### src/rtl/dac_loader.sv
// dac_loader: watches the gain/offset control codes and writes each changed
// channel to the external dual-channel 16-bit DAC as a 24-bit SPI mode-0 frame.
module dac_loader #(
    parameter int unsigned CLK_DIV = 5,
    parameter int unsigned CS_GAP  = 10
) (
    input  logic        clk_100M,
    input  logic        nrst,
    input  logic [15:0] dac_gain,
    input  logic [15:0] dac_offset,
    output logic        dac_sclk,
    output logic        dac_mosi,
    output logic        dac_cs_n,
    output logic        busy,
    output logic        done
);

    localparam int unsigned CODE_W  = 16;
    localparam int unsigned FRAME_W = 24;
    localparam int unsigned BIT_W   = 5;
    localparam int unsigned CNT_MAX = (CLK_DIV > CS_GAP) ? CLK_DIV : CS_GAP;
    localparam int unsigned CNT_W   = (CNT_MAX > 1) ? $clog2(CNT_MAX) : 1;

    localparam logic [1:0] ST_IDLE  = 2'd0;
    localparam logic [1:0] ST_SHIFT = 2'd1;
    localparam logic [1:0] ST_HOLD  = 2'd2;
    localparam logic [1:0] ST_GAP   = 2'd3;

    localparam logic [3:0] CMD_WRITE   = 4'b0011;
    localparam logic [3:0] ADDR_GAIN   = 4'h0;
    localparam logic [3:0] ADDR_OFFSET = 4'h1;

    localparam logic [CNT_W-1:0] DIV_LAST = CNT_W'(CLK_DIV - 1);
    localparam logic [CNT_W-1:0] GAP_LAST = CNT_W'(CS_GAP - 1);
    localparam logic [BIT_W-1:0] TOP_BIT  = BIT_W'(FRAME_W - 1);

    logic [CODE_W-1:0]  samp_gain, samp_offset;
    logic [CODE_W-1:0]  shadow_gain, shadow_offset;
    logic [CODE_W-1:0]  shadow_gain_d, shadow_offset_d;
    logic               force_gain, force_offset;
    logic               force_gain_d, force_offset_d;
    logic               gain_pend_q, offset_pend_q;
    logic               gain_pend_c, offset_pend_c;

    logic [1:0]         state, state_d;
    logic [CNT_W-1:0]   cnt, cnt_d;
    logic [BIT_W-1:0]   bit_cnt, bit_cnt_d;
    logic [FRAME_W-2:0] shreg, shreg_d;
    logic [FRAME_W-1:0] launch_frame;
    logic               sclk_d, mosi_d, cs_n_d, busy_d, done_d;

    // Sample both codes every cycle so stability can be judged over two cycles
    always_ff @(posedge clk_100M or negedge nrst) begin
        if (!nrst) begin
            samp_gain   <= '0;
            samp_offset <= '0;
        end else begin
            samp_gain   <= dac_gain;
            samp_offset <= dac_offset;
        end
    end

    // A channel needs a write when its stable value differs from what was last sent
    always_comb begin
        gain_pend_c   = ((dac_gain == samp_gain) && (samp_gain != shadow_gain)) || force_gain;
        offset_pend_c = ((dac_offset == samp_offset) && (samp_offset != shadow_offset)) || force_offset;
    end

    // Register the pending decision; the FSM launches from these flags
    always_ff @(posedge clk_100M or negedge nrst) begin
        if (!nrst) begin
            gain_pend_q   <= 1'b0;
            offset_pend_q <= 1'b0;
        end else begin
            gain_pend_q   <= gain_pend_c;
            offset_pend_q <= offset_pend_c;
        end
    end

    // State, datapath and output registers
    always_ff @(posedge clk_100M or negedge nrst) begin
        if (!nrst) begin
            state         <= ST_IDLE;
            cnt           <= '0;
            bit_cnt       <= '0;
            shreg         <= '0;
            shadow_gain   <= '0;
            shadow_offset <= '0;
            force_gain    <= 1'b1;
            force_offset  <= 1'b1;
            dac_sclk      <= 1'b0;
            dac_mosi      <= 1'b0;
            dac_cs_n      <= 1'b1;
            busy          <= 1'b0;
            done          <= 1'b0;
        end else begin
            state         <= state_d;
            cnt           <= cnt_d;
            bit_cnt       <= bit_cnt_d;
            shreg         <= shreg_d;
            shadow_gain   <= shadow_gain_d;
            shadow_offset <= shadow_offset_d;
            force_gain    <= force_gain_d;
            force_offset  <= force_offset_d;
            dac_sclk      <= sclk_d;
            dac_mosi      <= mosi_d;
            dac_cs_n      <= cs_n_d;
            busy          <= busy_d;
            done          <= done_d;
        end
    end

    // Next-state and next-output logic: launch, shift, hold, inter-frame gap
    always_comb begin
        state_d         = state;
        cnt_d           = cnt;
        bit_cnt_d       = bit_cnt;
        shreg_d         = shreg;
        shadow_gain_d   = shadow_gain;
        shadow_offset_d = shadow_offset;
        force_gain_d    = force_gain;
        force_offset_d  = force_offset;
        sclk_d          = dac_sclk;
        mosi_d          = dac_mosi;
        cs_n_d          = dac_cs_n;
        busy_d          = busy;
        done_d          = 1'b0;
        launch_frame    = '0;

        case (state)
            ST_IDLE: begin
                if (gain_pend_q || offset_pend_q) begin
                    if (gain_pend_q) begin
                        launch_frame  = {CMD_WRITE, ADDR_GAIN, samp_gain};
                        shadow_gain_d = samp_gain;
                        force_gain_d  = 1'b0;
                    end else begin
                        launch_frame    = {CMD_WRITE, ADDR_OFFSET, samp_offset};
                        shadow_offset_d = samp_offset;
                        force_offset_d  = 1'b0;
                    end
                    shreg_d   = launch_frame[FRAME_W-2:0];
                    mosi_d    = launch_frame[FRAME_W-1];
                    sclk_d    = 1'b0;
                    cs_n_d    = 1'b0;
                    busy_d    = 1'b1;
                    cnt_d     = '0;
                    bit_cnt_d = TOP_BIT;
                    state_d   = ST_SHIFT;
                end
            end
            ST_SHIFT: begin
                if (cnt == DIV_LAST) begin
                    cnt_d = '0;
                    if (!dac_sclk) begin
                        sclk_d = 1'b1;
                    end else begin
                        sclk_d = 1'b0;
                        if (bit_cnt == '0) begin
                            state_d = ST_HOLD;
                        end else begin
                            bit_cnt_d = bit_cnt - BIT_W'(1);
                            mosi_d    = shreg[FRAME_W-2];
                            shreg_d   = {shreg[FRAME_W-3:0], 1'b0};
                        end
                    end
                end else begin
                    cnt_d = cnt + CNT_W'(1);
                end
            end
            ST_HOLD: begin
                if (cnt == DIV_LAST) begin
                    cnt_d   = '0;
                    cs_n_d  = 1'b1;
                    done_d  = 1'b1;
                    mosi_d  = 1'b0;
                    state_d = ST_GAP;
                end else begin
                    cnt_d = cnt + CNT_W'(1);
                end
            end
            ST_GAP: begin
                if (cnt == GAP_LAST) begin
                    cnt_d   = '0;
                    busy_d  = 1'b0;
                    state_d = ST_IDLE;
                end else begin
                    cnt_d = cnt + CNT_W'(1);
                end
            end
            default: begin
                state_d = ST_IDLE;
            end
        endcase
    end

endmodule

### config.mk
export PLATFORM = ihp-sg13g2
export DESIGN_NAME = dac_loader
export DESIGN_NICKNAME = d
export VERILOG_FILES = /design/src/rtl/dac_loader.sv
export SDC_FILE = /design/constraint.sdc
export NUM_CORES = 1
export LEC_CHECK = 0
export ABC_AREA = 1
export BUFFER_PORTS_ARGS = -buffer_cell sg13g2_buf_2
export CAP_MARGIN = 20
export CORE_MARGIN = 20
export CORE_UTILIZATION = 60
export CTS_CLUSTER_SIZE = 4
export DETAILED_ROUTE_END_ITERATION = 16
export HOLD_SLACK_MARGIN = 0.15
export PLACE_DENSITY = 0.82
export SETUP_SLACK_MARGIN = 0.3
export SLEW_MARGIN = 0
export SYNTH_ARGS = -nofsm -noshare
export SYNTH_HDL_FRONTEND = slang
export SYNTH_SLANG_ARGS = --single-unit
### constraint.sdc
create_clock -name clk_100M -period 2.23 [get_ports clk_100M]
set_input_delay 0.223 -clock clk_100M [delete_from_list [all_inputs] [get_ports clk_100M]]
set_output_delay 0.223 -clock clk_100M [all_outputs]
set_load 0.03 [all_outputs]
== Word level (Yosys, flattened, before mapping) ==
Index checks and enable logic that the tools add are counted.

* Add/sub/neg operators: 2
* Reductions and logical operators: 20
* Equality and inequality tests: 16
* Mux-type cells: 39
* Bitwise gates (word level): 1

{| class="wikitable"
|+ Operator list
! operator !! count
|-
| 23-bit 2-to-1 mux || 4
|-
| 23-bit one-hot mux with 2 select lines || 1
|-
| 16-bit == test || 2
|-
| 16-bit inequality test || 2
|-
| 5-bit 2-to-1 mux || 4
|-
| 17-bit 2-to-1 mux || 1
|-
| 3-bit AND reduction || 5
|-
| 2-bit inequality test (second input constant) || 7
|-
| 1-bit 2-to-1 mux || 13
|-
| 2-bit 2-to-1 mux || 6
|-
| 4-bit 2-to-1 mux || 3
|-
| 4-bit one-hot mux with 3 select lines || 1
|-
| 6-bit AND reduction || 2
|-
| 5-bit one-hot mux with 2 select lines || 1
|-
| 2-bit one-hot mux with 4 select lines || 1
|-
| 1-bit one-hot mux with 2 select lines || 3
|-
| 2-bit nonzero test || 3
|-
| 5-bit zero test || 1
|-
| 5-bit AND reduction || 1
|-
| 5-bit by 1-bit subtractor with 5-bit output (second input constant) || 1
|-
| 4-bit by 1-bit adder with 4-bit output (second input constant) || 1
|-
| 2-bit == test (second input constant) || 2
|-
| 4-bit by 3-bit == test with 1-bit output (second input constant) || 1
|-
| 4-bit == test (second input constant) || 1
|-
| other kinds (8) || 11
|}

* Output and inout bits: 5
* Input port bits: 34
* Bits in registers: 107
* Logic and storage cells: 95

== Depth between registers and ports, before layout ==
Gate-level depths: netlist (run 1).

* Depth in word-level cells: 5
* Depth in mapped cells: 11
* Depth with buffers taken out: 9

== Worst setup path before layout (run 1) ==
Ideal clock, no wire load.

* Kind: register to register
* Start: reg state[0]
* End: reg shreg[16]
* Library setup time: 127 ps
* Stages on the path, launching flop included: 12
* Period minus slack after synthesis: 987 ps
* Path buffers: 3
* Required time: 2103 ps
* Setup slack: 1243 ps
* Arrival: 860 ps
* Cell sequence: dfrbpq_1 > buf_8 > inv_4 > nor2_2 > inv_4 > nor2_2 > nand2_2 > nand2_2 > buf_8 > buf_16 > nand2_2 > o21ai_1

* Word-level cells in the longest chain between the ends: 3
* Elaborated cells between the ends (all ways): 9
* Those cells by class: eq/ne: 5; mux: 1; reduce/logical: 3

{| class="wikitable"
|+ RTL lines
! what !! line !! RTL
|-
| start, declared || 45 || <nowiki>logic [1:0] state, state_d;</nowiki>
|-
| start signal, assigned || 97 || <nowiki>state <= state_d;</nowiki>
|-
| 2-bit by 1-bit == test with 1-bit output or 2-bit zero test (tied branches) || 130 || <nowiki>case (state)</nowiki>
|-
| 2-bit inequality test (no source line) or 2-bit nonzero test (tied branches) || - ||
|-
| 5-bit AND reduction (no source line) || - ||
|-
| end signal, assigned || 100 || <nowiki>shreg <= shreg_d;</nowiki>
|-
| end, declared || 48 || <nowiki>logic [FRAME_W-2:0] shreg, shreg_d;</nowiki>
|}

Several ways; a longest one is shown, not always the timed one.
A chain may end at the register's enable or synchronous reset.

== Worst setup path after layout (run 1) ==
* Start: reg state[0]
* End: reg shreg[10]

Same word-level chain as after synthesis.

==> results of run 1 <==
-- worst min path at each step --
stage | end | depth (start not counted) | slack, ns
final | offset_pend_q | 1 | 0.27
after CTS | offset_pend_q | 1 | 0.27
after floorplan | offset_pend_q | 1 | 0.24
after global placement | offset_pend_q | 1 | 0.26
after detailed placement | offset_pend_q | 1 | 0.27
after global routing | offset_pend_q | 1 | 0.28
-- metal layers --
layer,routed length (um),vias to the layer above
Metal1,-,2120
Metal2,8800,1770
Metal3,6620,70
Metal5,0,-
Metal4,407,0
-- cell type report --
cell class | instances | area (um^2) | area share (%)
Sequential cell | 107 | 5240 | 48.1
Multi-Input combinational cell | 398 | 3770 | 34.7
Timing Repair Buffer | 117 | 1220 | 11.2
Clock buffer | 17 | 392 | 3.60
Inverter | 41 | 236 | 2.17
Clock inverter | 5 | 27.2 | 0.250
-- logic make-up after synthesis --
logic type | share of synthesized area, %
flip-flops | 54.5
AND/OR/NAND/NOR | 20.2
AO/OA/AOI/OAI | 8.73
buffers and inverters | 6.26
XOR/XNOR | 7.85
multiplexers | 2.45
-- power groups by stage --
stage	combinational, uW	clock, uW	sequential, uW
after floorplan	93.1	0	2630
after global placement	160	0	2640
after detailed placement	169	0	2640
after CTS	205	1000	2620
after global routing	226	1060	2620
final	206	990	2620
-- registers in the layout, summed over array words and instances (netlist names) --
signal	cells
samp_offset	16
cnt	4
state	2
shadow_gain	16
shreg	23
dac_cs_n	1
force_offset	1
gain_pend_q	1
samp_gain	16
offset_pend_q	1
bit_cnt	5
force_gain	1
shadow_offset	16
dac_sclk	1
busy	1
done	1
dac_mosi	1
-- synth_stat cells, drive strengths merged --
cell type / instances
nand3b: 1
nand4: 1
mux2: 13
a21oi: 27
xnor2: 24
buf: 22
nand3: 5
xor2: 28
nor3: 7
or2: 1
dfrbpq: 107
nor2: 75
nand2: 124
a21o: 1
inv: 41
o21ai: 63
nor2b: 22
nand2b: 5
a22oi: 1
-- through the flow --
stage / utilization (%) / total power [uW]
3_5_place_dp: 65.0 / 2810
6_report: 71.3 / 3810
3_3_place_gp: 65.0 / 2800
2_1_floorplan: - / 2730
5_1_grt: 71.3 / 3910
4_1_cts: 71.3 / 3830
-- what timing repair did --
item,CTS,global route
endpoints found under the hold margin,34,0
setup endpoints to repair,0,0
hold buffers,33,0
==> results_dict.tcl, run 1 <==
set metrics [dict create \
    crit_start "state[0]" \
    wl_mm 15.8 \
    drive_above_1_share_pct 13.0 \
    ys_seq_area_share_pct 54.5 \
    die_x_um 167 \
    synth_top_area_share_pct 54.5 \
    gp_congestion 0.517 \
    grt_pass1_vias 4024 \
    antenna_found_initial 0 \
    max_stage_delay_ns 0.27 \
    netlist_area_mm2 0.00962 \
    hold_violations 0 \
    fin_crit_sh_pct 64.1 \
    drtAntennaViolNets 0 \
    post-dp-hpwl_mm 12.2 \
    avgSynthCellArea_um2 16.9 \
    synthToLayoutAreaGrowth_pct 13.2 \
    synthTopCellsByArea "dfrbpq_1 54%, nand2_1 7.2%, o21ai_1 5.9%" \
    numPortBuffers 38 \
    p_leak_uw 0.347 \
    fill_cells 683 \
    comb_power_share_pct 5.4 \
    drv_fanout 1 \
    final_max_slew_viol_count 0 \
    max_slew_margin_pct 81.7 \
    ir_drop_v 0.00871 \
    p_int_uw 3240 \
    crit_path_end "shreg[10]" \
    cp.depth 10 \
    metal3_usage_pct 11.9 \
    tightest_slew_ns 0.458 \
    post_drt_wl_per_cell_um 23.1 \
    top_usage_layer "Metal2" \
    path_buf_inv 3 \
    yosysWarningCount 1 \
    min_from "force_offset" \
    power_density_mw_per_mm2 350 \
    whs_ns 0.268 \
    power_frac_seq_pct 68.6 \
    htree_num_levels 4 \
    criticalPathCategory "reg2reg" \
    syn-num-nets 602 \
    worst_path_most_repeated_cell "nand2_2" \
    syn_inst 568 \
    num_antenna_cells 0 \
    root_buffer "buf_4" \
    finalSetupTns_ns 0 \
    mostFrequentLayoutCell "dfrbpq_1" \
    dr.pass1.iters 4 \
    drt_iter0_drc 191 \
    viasPerCell 5.78 \
    max_freq_mhz 700 \
    boundaryPins 39 \
    placed_cells 630 \
    crit_family "simple AND/OR/NAND/NOR gates" \
    yosys.area.top_type "dfrbpq_1" \
    cap_violations 0 \
    r2r_start "state[0]" \
    grt.overflow.total 0 \
    start_util_pct 63.0 \
    vias 3960 \
    path_cells "inv_4 > nor2_2 > nand2b_1 > nand2_2 > nor2b_2 > nand2_2 > buf_1 > buf_1 > nand2_2 > o21ai_1" \
    violations "fanout limit" \
    run_status "complete, but fails checks" \
    pwr-share-clk_pct 26.0 \
    endpoint_kind "flip-flop" \
    drc 0 \
    fin_ws_ns 0.801 \
    cts_buffer_depth 2 \
    setup_viol 0 \
    ys_types 28 \
    crit_path_start_kind "flip-flop" \
    clkTransAtPathRegs_ns 0.04 \
    core-area_mm2 0.0153 \
    fin_skew_ns 0.00378 \
    p_switching_uw 574 \
    dpl_cell_area_mm2 0.00993 \
    required_ns 2.43 \
    r2r_cells 10 \
    rrSetupSlack_ns 0.80 \
    preCtsSetupSlack_ns 0.822 \
    cts_tree "done" \
    cts_made_buffers 17 \
    die_y_um 167 \
    cts_resized 0 \
    core.rowCount 32 \
    grt_pass1_wl_mm 25.7 \
    clkLatencyLatePin_ns 0.34 \
    ys_ff_latch 107 \
    r2r-end "shreg[10]" \
    cp.arrival_ns 1.63 \
    cts_num_sinks 107 \
    slowest_stage "dfrbpq_1" \
    finalCriticalPeriod_ns 1.43 \
    grt_max_degree 17 \
    n_tap_cell 0 \
    fin_nets 716 \
    grtUsageTotal_pct 7.96 \
    cts_setup_buffers 0 \
    stdcell_area_mm2 0.0109 \
    p_sw_share_pct 15.1 \
    rsz0062_at_grt "no" \
    grt_use_metal2_pct 20.9 \
    final_cell_mix "107 x dfrbpq_1, 96 x nand2_1, 73 x nor2_1" \
    critPathMaxFanout 8 \
    hold_path.class "reg2reg" \
    gr-usage-metal4_pct 0.113 \
    fin_cells 685 \
    die-area_mm2 0.0278 \
]
(Power assumes the default switching activity.)
==> inputs of run 2 (changes only) <==
--- a/config.mk
+++ b/config.mk
@@ -5,15 +5,15 @@
 export SDC_FILE = /design/constraint.sdc
 export NUM_CORES = 1
 export LEC_CHECK = 0
-export ABC_AREA = 1
+export ABC_AREA = 0
 export BUFFER_PORTS_ARGS = -buffer_cell sg13g2_buf_2
 export CAP_MARGIN = 20
 export CORE_MARGIN = 20
-export CORE_UTILIZATION = 60
+export CORE_UTILIZATION = 54
 export CTS_CLUSTER_SIZE = 4
 export DETAILED_ROUTE_END_ITERATION = 16
 export HOLD_SLACK_MARGIN = 0.15
-export PLACE_DENSITY = 0.82
+export PLACE_DENSITY = 0.78
 export SETUP_SLACK_MARGIN = 0.3
 export SLEW_MARGIN = 0
 export SYNTH_ARGS = -nofsm -noshare
==> constraint.sdc (replaced) <==
create_clock -name clk_100M -period 1.2 [get_ports clk_100M]
set_input_delay 0.12 -clock clk_100M [delete_from_list [all_inputs] [get_ports clk_100M]]
set_output_delay 0.12 -clock clk_100M [all_outputs]
set_load 0.03 [all_outputs]
==> run 2 against run 1 <==
Compared with the run above:
- the flow still finishes with violations (fanout limit)
- critical path depth decreased by 3
- hold slack got worse by 0.11 ns
- first-iteration DRC count grew 9.9%
- fmax grew 23%
- non-clock buffer count grew 64
- die area grew 6.4%
- via count fell by 1.0%
- sequential share of layout area is 2.8 points lower
- combinational power grew 97%
- utilization down 2.0 points
- register-to-register slack got worse by 0.76 ns
- routed wire length increased by 14%
- critical path type unchanged
- largest power group unchanged
==> results_dict.tcl, run 2 <==
set metrics [dict create \
    crit_path_start_kind "flip-flop" \
    power_density_mw_per_mm2 614 \
    syn_inst 440 \
    gp_congestion 0.493 \
    dr.pass1.iters 4 \
    violations "fanout limit" \
    finalSetupTns_ns 0 \
    required_ns 1.42 \
    comb_power_share_pct 5.6 \
    viasPerCell 6.34 \
    drc 0 \
    fin_skew_ns 0.00486 \
    crit_start "state[0]" \
    tightest_slew_ns 0.244 \
    cap_violations 0 \
    p_int_uw 6060 \
    fin_ws_ns 0.0358 \
    fin_crit_sh_pct 97.0 \
    r2r_start "state[0]" \
    rsz0062_at_grt "yes" \
    clkTransAtPathRegs_ns 0.04 \
    mostFrequentLayoutCell "dfrbpq_1" \
    synth_top_cells_by_count "107 x dfrbpq_1, 53 x mux2_1, 34 x xnor2_1, 32 x xor2_1, 30 x o21ai_1" \
    yosysMostFrequentCell "dfrbpq_1" \
    drtAntennaViolNets 0 \
    synth_compound_area_share_pct 6.95 \
    netlist_area_mm2 0.00939 \
    crit_path_end "shreg[17]" \
    critPathMaxFanout 6 \
    yosys.area_share.simple_pct 11.1 \
    max_freq_mhz 859 \
    numPortBuffers 38 \
    fin_nets 649 \
    p_sw_share_pct 15.6 \
    synth_top_area_share_pct 55.8 \
    synthTopCellsByArea "dfrbpq_1 56%, mux2_1 10%, xnor2_1 5.3%" \
    placed_cells 513 \
    rrSetupSlack_ns 0.04 \
    r2r_cells 7 \
    wl_mm 18.0 \
    antenna_found_initial 0 \
    final_cell_mix "72 x dfrbpq_1, 62 x buf_2, 60 x buf_1" \
    start_util_pct 55.5 \
    cts_num_sinks 107 \
    ys_ff_latch 107 \
    criticalPathCategory "reg2reg" \
    r2r-end "shreg[17]" \
    n_tap_cell 0 \
    setup_viol 0 \
    boundaryPins 39 \
    cts_tree "done" \
    ys_types 34 \
    post-dp-hpwl_mm 11.7 \
    root_buffer "buf_4" \
    grt.overflow.total 0 \
    synthToLayoutAreaGrowth_pct 24.7 \
    syn-num-nets 474 \
    final_max_slew_viol_count 0 \
    avgSynthCellArea_um2 21.3 \
    core.rowCount 34 \
    max_slew_margin_pct 90.3 \
    ir_drop_v 0.00740 \
    drt_iter0_drc 210 \
    clkLatencyLatePin_ns 0.34 \
    p_switching_uw 1120 \
    grt_pass1_vias 3958 \
    die_x_um 172 \
    die_y_um 172 \
    largest_reg_flops 23 \
    num_antenna_cells 0 \
    grtUsageTotal_pct 7.91 \
    fin_cells 618 \
    htree_num_levels 4 \
    yosysWarningCount 1 \
    core-area_mm2 0.0169 \
    vias 3920 \
    endpoint_kind "flip-flop" \
    finalCriticalPeriod_ns 1.16 \
    post_drt_wl_per_cell_um 29.1 \
    run_status "complete, but fails checks" \
    power_frac_seq_pct 68.1 \
    largest_register "shreg" \
    hold_violations 0 \
    yosys.area.top_type "dfrbpq_1" \
    cts_buffer_depth 2 \
    cts_made_buffers 17 \
    grt_max_degree 17 \
    hold_path.class "in2reg" \
    fill_cells 709 \
    ys_seq_area_share_pct 55.8 \
    synthXorXnorAreaFrac_pct 10.2 \
    drive_above_1_share_pct 27.5 \
    synth_comb_area_leader "simple AND/OR/NAND/NOR gates" \
    grt_pass1_wl_mm 26.3 \
    drv_fanout 1 \
    cp.arrival_ns 1.39 \
    preCtsSetupSlack_ns 0.0147 \
    die-area_mm2 0.0295 \
    pwr-share-clk_pct 26.3 \
    synth_mux_area_share_pct 10.2 \
    p_leak_uw 0.428 \
    dominantRegCellSynth "dfrbpq_1" \
]
-- run 2: cell types whose count changed after synthesis, moves of 12 or more --
cell	delta
mux2_1	+40
nand2_1	-71
nor4_1	+12
nand2_2	-28
o21ai_1	-33
nor2_1	-61
inv_1	-28
nand4_1	+12
-- run 2: through the flow --
step	util (%)	cell area [um^2]	hold WS (ns)	total power (uW)
after global routing	69.3	11700	0.173	7340
after CTS	66.6	11300	0.147	7150
after global placement	57.8	9760	0.220	5180
after detailed placement	57.8	9760	0.222	5200
after floorplan	-	9440	0.152	5040
final	69.3	11700	0.156	7180
-- run 2: worst max-delay path, cell delays in order, from the launching register on --
cell and delay (ns):
dfrbpq_2 0.20, nor2b_2 0.11, and4_1 0.20, a22oi_1 0.13, buf_8 0.12, buf_2 0.08
buf_8 0.07, mux2_1 0.13
-- run 2: routing by layer --
layer   track usage (%)  part of all wire (%)  wire length (um)  vias up
Metal1                -                     -                 -     1952
Metal2             20.3                    55              9860     1845
Metal3             12.1                    41              7420      121
Metal4            0.219                   3.7               664        2
Metal5                0                 0.089                16        -
-- run 2: power by group through the flow --
stage	clock network [uW]	registers [uW]	logic, uW
6_report	1890	4890	405
3_5_place_dp	0	4920	281
5_1_grt	2010	4890	433
3_3_place_gp	0	4920	269
2_1_floorplan	0	4890	144
4_1_cts	1890	4890	370
-- run 2: kinds of logic (layout without fill, tap and decap cells) --
group | after synthesis | count (layout)
DFF | 107 | 107
and+or+nand+nor | 110 | 110
buffers and inverters | 36 | 214
muxes | 53 | 53
AOI/OAI and AO/OA | 68 | 68
xor gates and xnor gates | 66 | 66
-- run 2: worst min path at each step --
stage / from / endpoint / slack [ns] / cells past startpoint
2_1_floorplan: dac_gain[0] / samp_gain[0] / 0.15 / 0
3_3_place_gp: dac_gain[12] / samp_gain[12] / 0.22 / 1
3_5_place_dp: dac_offset[8] / samp_offset[8] / 0.22 / 1
4_1_cts: dac_offset[13] / offset_pend_q / 0.15 / 5
5_1_grt: dac_offset[5] / offset_pend_q / 0.17 / 5
6_report: dac_offset[5] / offset_pend_q / 0.16 / 5
-- run 2: layout make-up --
class / count / area [um^2] / area share, %
flip-flops and latches: 107 / 5310 / 45.3
multi-input cells: 297 / 3770 / 32.2
repair buffers: 181 / 2130 / 18.2
clock inverters: 5 / 27.2 / 0.232
clock buffers: 17 / 392 / 3.35
inverters: 11 / 78.0 / 0.666
-- run 2: timing repair --
| item | in CTS | in global routing |
|---|---|---|
| hold buffers | 33 | 0 |
| pin swaps | 25 | 26 |
| endpoints found under the hold margin | 34 | 0 |
| cloned | 0 | 0 |
| setup buffers | 22 | 28 |
| setup endpoints to repair | 70 | 42 |
| gates resized for setup | 83 | 34 |
==> inputs of run 3 (changes only) <==
--- a/config.mk
+++ b/config.mk
@@ -14,6 +14,7 @@
 export DETAILED_ROUTE_END_ITERATION = 16
 export HOLD_SLACK_MARGIN = 0.15
 export PLACE_DENSITY = 0.78
+export REMOVE_ABC_BUFFERS = 1
 export SETUP_SLACK_MARGIN = 0.3
 export SLEW_MARGIN = 0
 export SYNTH_ARGS = -nofsm -noshare
==> run 3 against run 2 <==
Compared with the run above:
- the run still ends with fanout limit unresolved
- clock power barely moved
- sequential power barely moved
- cell count rose by 1.5%
- sequential share of layout area fell by 0.57 points
- combinational power fell by 2%
- hold slack improved by 0.018 ns
- setup slack improved by 0.076 ns
- register-to-register slack improved by 0.08 ns
- die area did not move
- routed wire length fell by 4.1%
- global-route usage rose by 0.15 points
- critical path type unchanged
- critical endpoint is now shreg[4]
- largest cell class unchanged
==> results_dict.tcl, run 3 (synthesized netlist as in run 2, its figures left out) <==
set metrics [dict create \
    ir_drop_v 0.00706 \
    post-dp-hpwl_mm 11.3 \
    drc 0 \
    num_antenna_cells 0 \
    setup_viol 0 \
    hold_path.class "in2reg" \
    r2r_start "bit_cnt[1]" \
    final_max_slew_viol_count 0 \
    gp_congestion 0.487 \
    start_util_pct 55.5 \
    grt_pass1_vias 4002 \
    required_ns 1.42 \
    min_from "dac_gain[7]" \
    preCtsSetupSlack_ns 0.0709 \
    clkTransAtPathRegs_ns 0.04 \
    n_tap_cell 0 \
    highest_layer "Metal5" \
    r2r_cells 6 \
    grt.overflow.total 0 \
    max_slew_margin_pct 90.1 \
    grt_pass1_wl_mm 26.7 \
    hold_violations 0 \
    drv_fanout 1 \
    numPortBuffers 38 \
    drtAntennaViolNets 0 \
    boundaryPins 39 \
    antenna_found_initial 0 \
    dpl_cell_area_mm2 0.00985 \
    endpoint_kind "flip-flop" \
    core-area_mm2 0.0169 \
    finalSetupTns_ns 0 \
    clkLatencyLatePin_ns 0.34 \
    die-area_mm2 0.0295 \
    max_freq_mhz 919 \
    cts_made_buffers 17 \
    die_y_um 172 \
    grt_max_degree 17 \
    violations "fanout limit" \
    tightest_slew_ns 0.249 \
    viasPerCell 6.19 \
    synthToLayoutAreaGrowth_pct 26.1 \
    power_density_mw_per_mm2 604 \
    crit_path_start_kind "flip-flop" \
    root_buffer "buf_4" \
    cts_num_sinks 107 \
    largest_register "shreg" \
    fin_skew_ns 0.00658 \
    die_x_um 172 \
    r2r-end "shreg[4]" \
    drt_iter0_drc 199 \
    holdPathEnd "gain_pend_q" \
    wl_metal3_mm 7.11 \
    mostFrequentLayoutCell "dfrbpq_1" \
    p_leak_uw 0.427 \
    dr_wl_metal4_um 719 \
    fin_crit_sh_pct 90.7 \
    post_drt_wl_per_cell_um 27.5 \
    grtUsageTotal_pct 8.05 \
    cts_buffer_depth 2 \
    final_cell_mix "75 x dfrbpq_1, 71 x buf_1, 58 x buf_2" \
    core.rowCount 34 \
    rrSetupSlack_ns 0.11 \
    cp.arrival_ns 1.31 \
    finalCriticalPeriod_ns 1.09 \
    stdcell_area_mm2 0.0118 \
    fin_nets 658 \
    rsz0062_at_grt "yes" \
    final_util_pct 70.1 \
    htree_num_levels 4 \
    wl_mm 17.2 \
    cap_violations 0 \
    fin_ws_ns 0.111 \
    drive_above_1_share_pct 26.8 \
    hold_path_depth 5 \
    vias 3879 \
    run_status "complete, but fails checks" \
    cts_tree "done" \
    critPathMaxFanout 6 \
    wl_metal2_mm 9.37 \
    largest_reg_flops 23 \
    dr.pass1.iters 4 \
    criticalPathCategory "reg2reg" \
]
[run 3: power breakdown]
part           internal [uW]  switching [uW]
Sequential              4820            73.1
Clock                   1020             847
Combinational            229             169
[run 3: final cells by class]
type | instances | area, um^2
flip-flops and latches | 107 | 5300
fillers | 678 | 5060
multi-input cells | 297 | 3780
repair buffers | 190 | 2260
clock buffers | 17 | 392
inverters | 11 | 78.0
clock inverters | 5 | 27.2
[run 3: worst max path at each step]
stage	startpoint	endpoint	slack, ns	depth (start not counted)
after floorplan	state[0]	bit_cnt[1]	-1.21	4
after CTS	bit_cnt[1]	shreg[9]	0.15	6
after global placement	bit_cnt[1]	shreg[10]	0.09	6
after global routing	bit_cnt[1]	shreg[4]	0.03	6
after detailed placement	state[0]	shreg[16]	0.07	7
final	bit_cnt[1]	shreg[4]	0.11	6
[run 3: worst max-delay path: stages, from the launching register on]
cell and delay, ns:
dfrbpq_2 0.19, nor4_2 0.17, nand2b_2 0.08, a22oi_1 0.12, buf_4 0.16, buf_1 0.10, mux2_1 0.16
[run 3: stage by stage]
stage	cells	power, uW	hold slack [ns]
final	627	7160	0.174
after global routing	627	7350	0.167
after CTS	612	7150	0.150
after detailed placement	519	5200	0.221
after global placement	519	5190	0.220
after floorplan	415	5040	0.152
[run 3: layer usage]
layer / vias up / GRT usage [%]
Metal1: 1984 / -
Metal3: 109 / 11.8
Metal5: - / 0
Metal2: 1784 / 21.5
Metal4: 2 / 0.109
[run 3: repair_timing]
item | 4_1_cts | 5_1_grt
endpoints found under the hold margin | 41 | 0
gates cloned | 0 | 0
setup endpoints to repair | 75 | 73
resized for setup | 85 | 33
hold buffers | 33 | 0
setup buffers | 38 | 15
pin swaps | 29 | 21
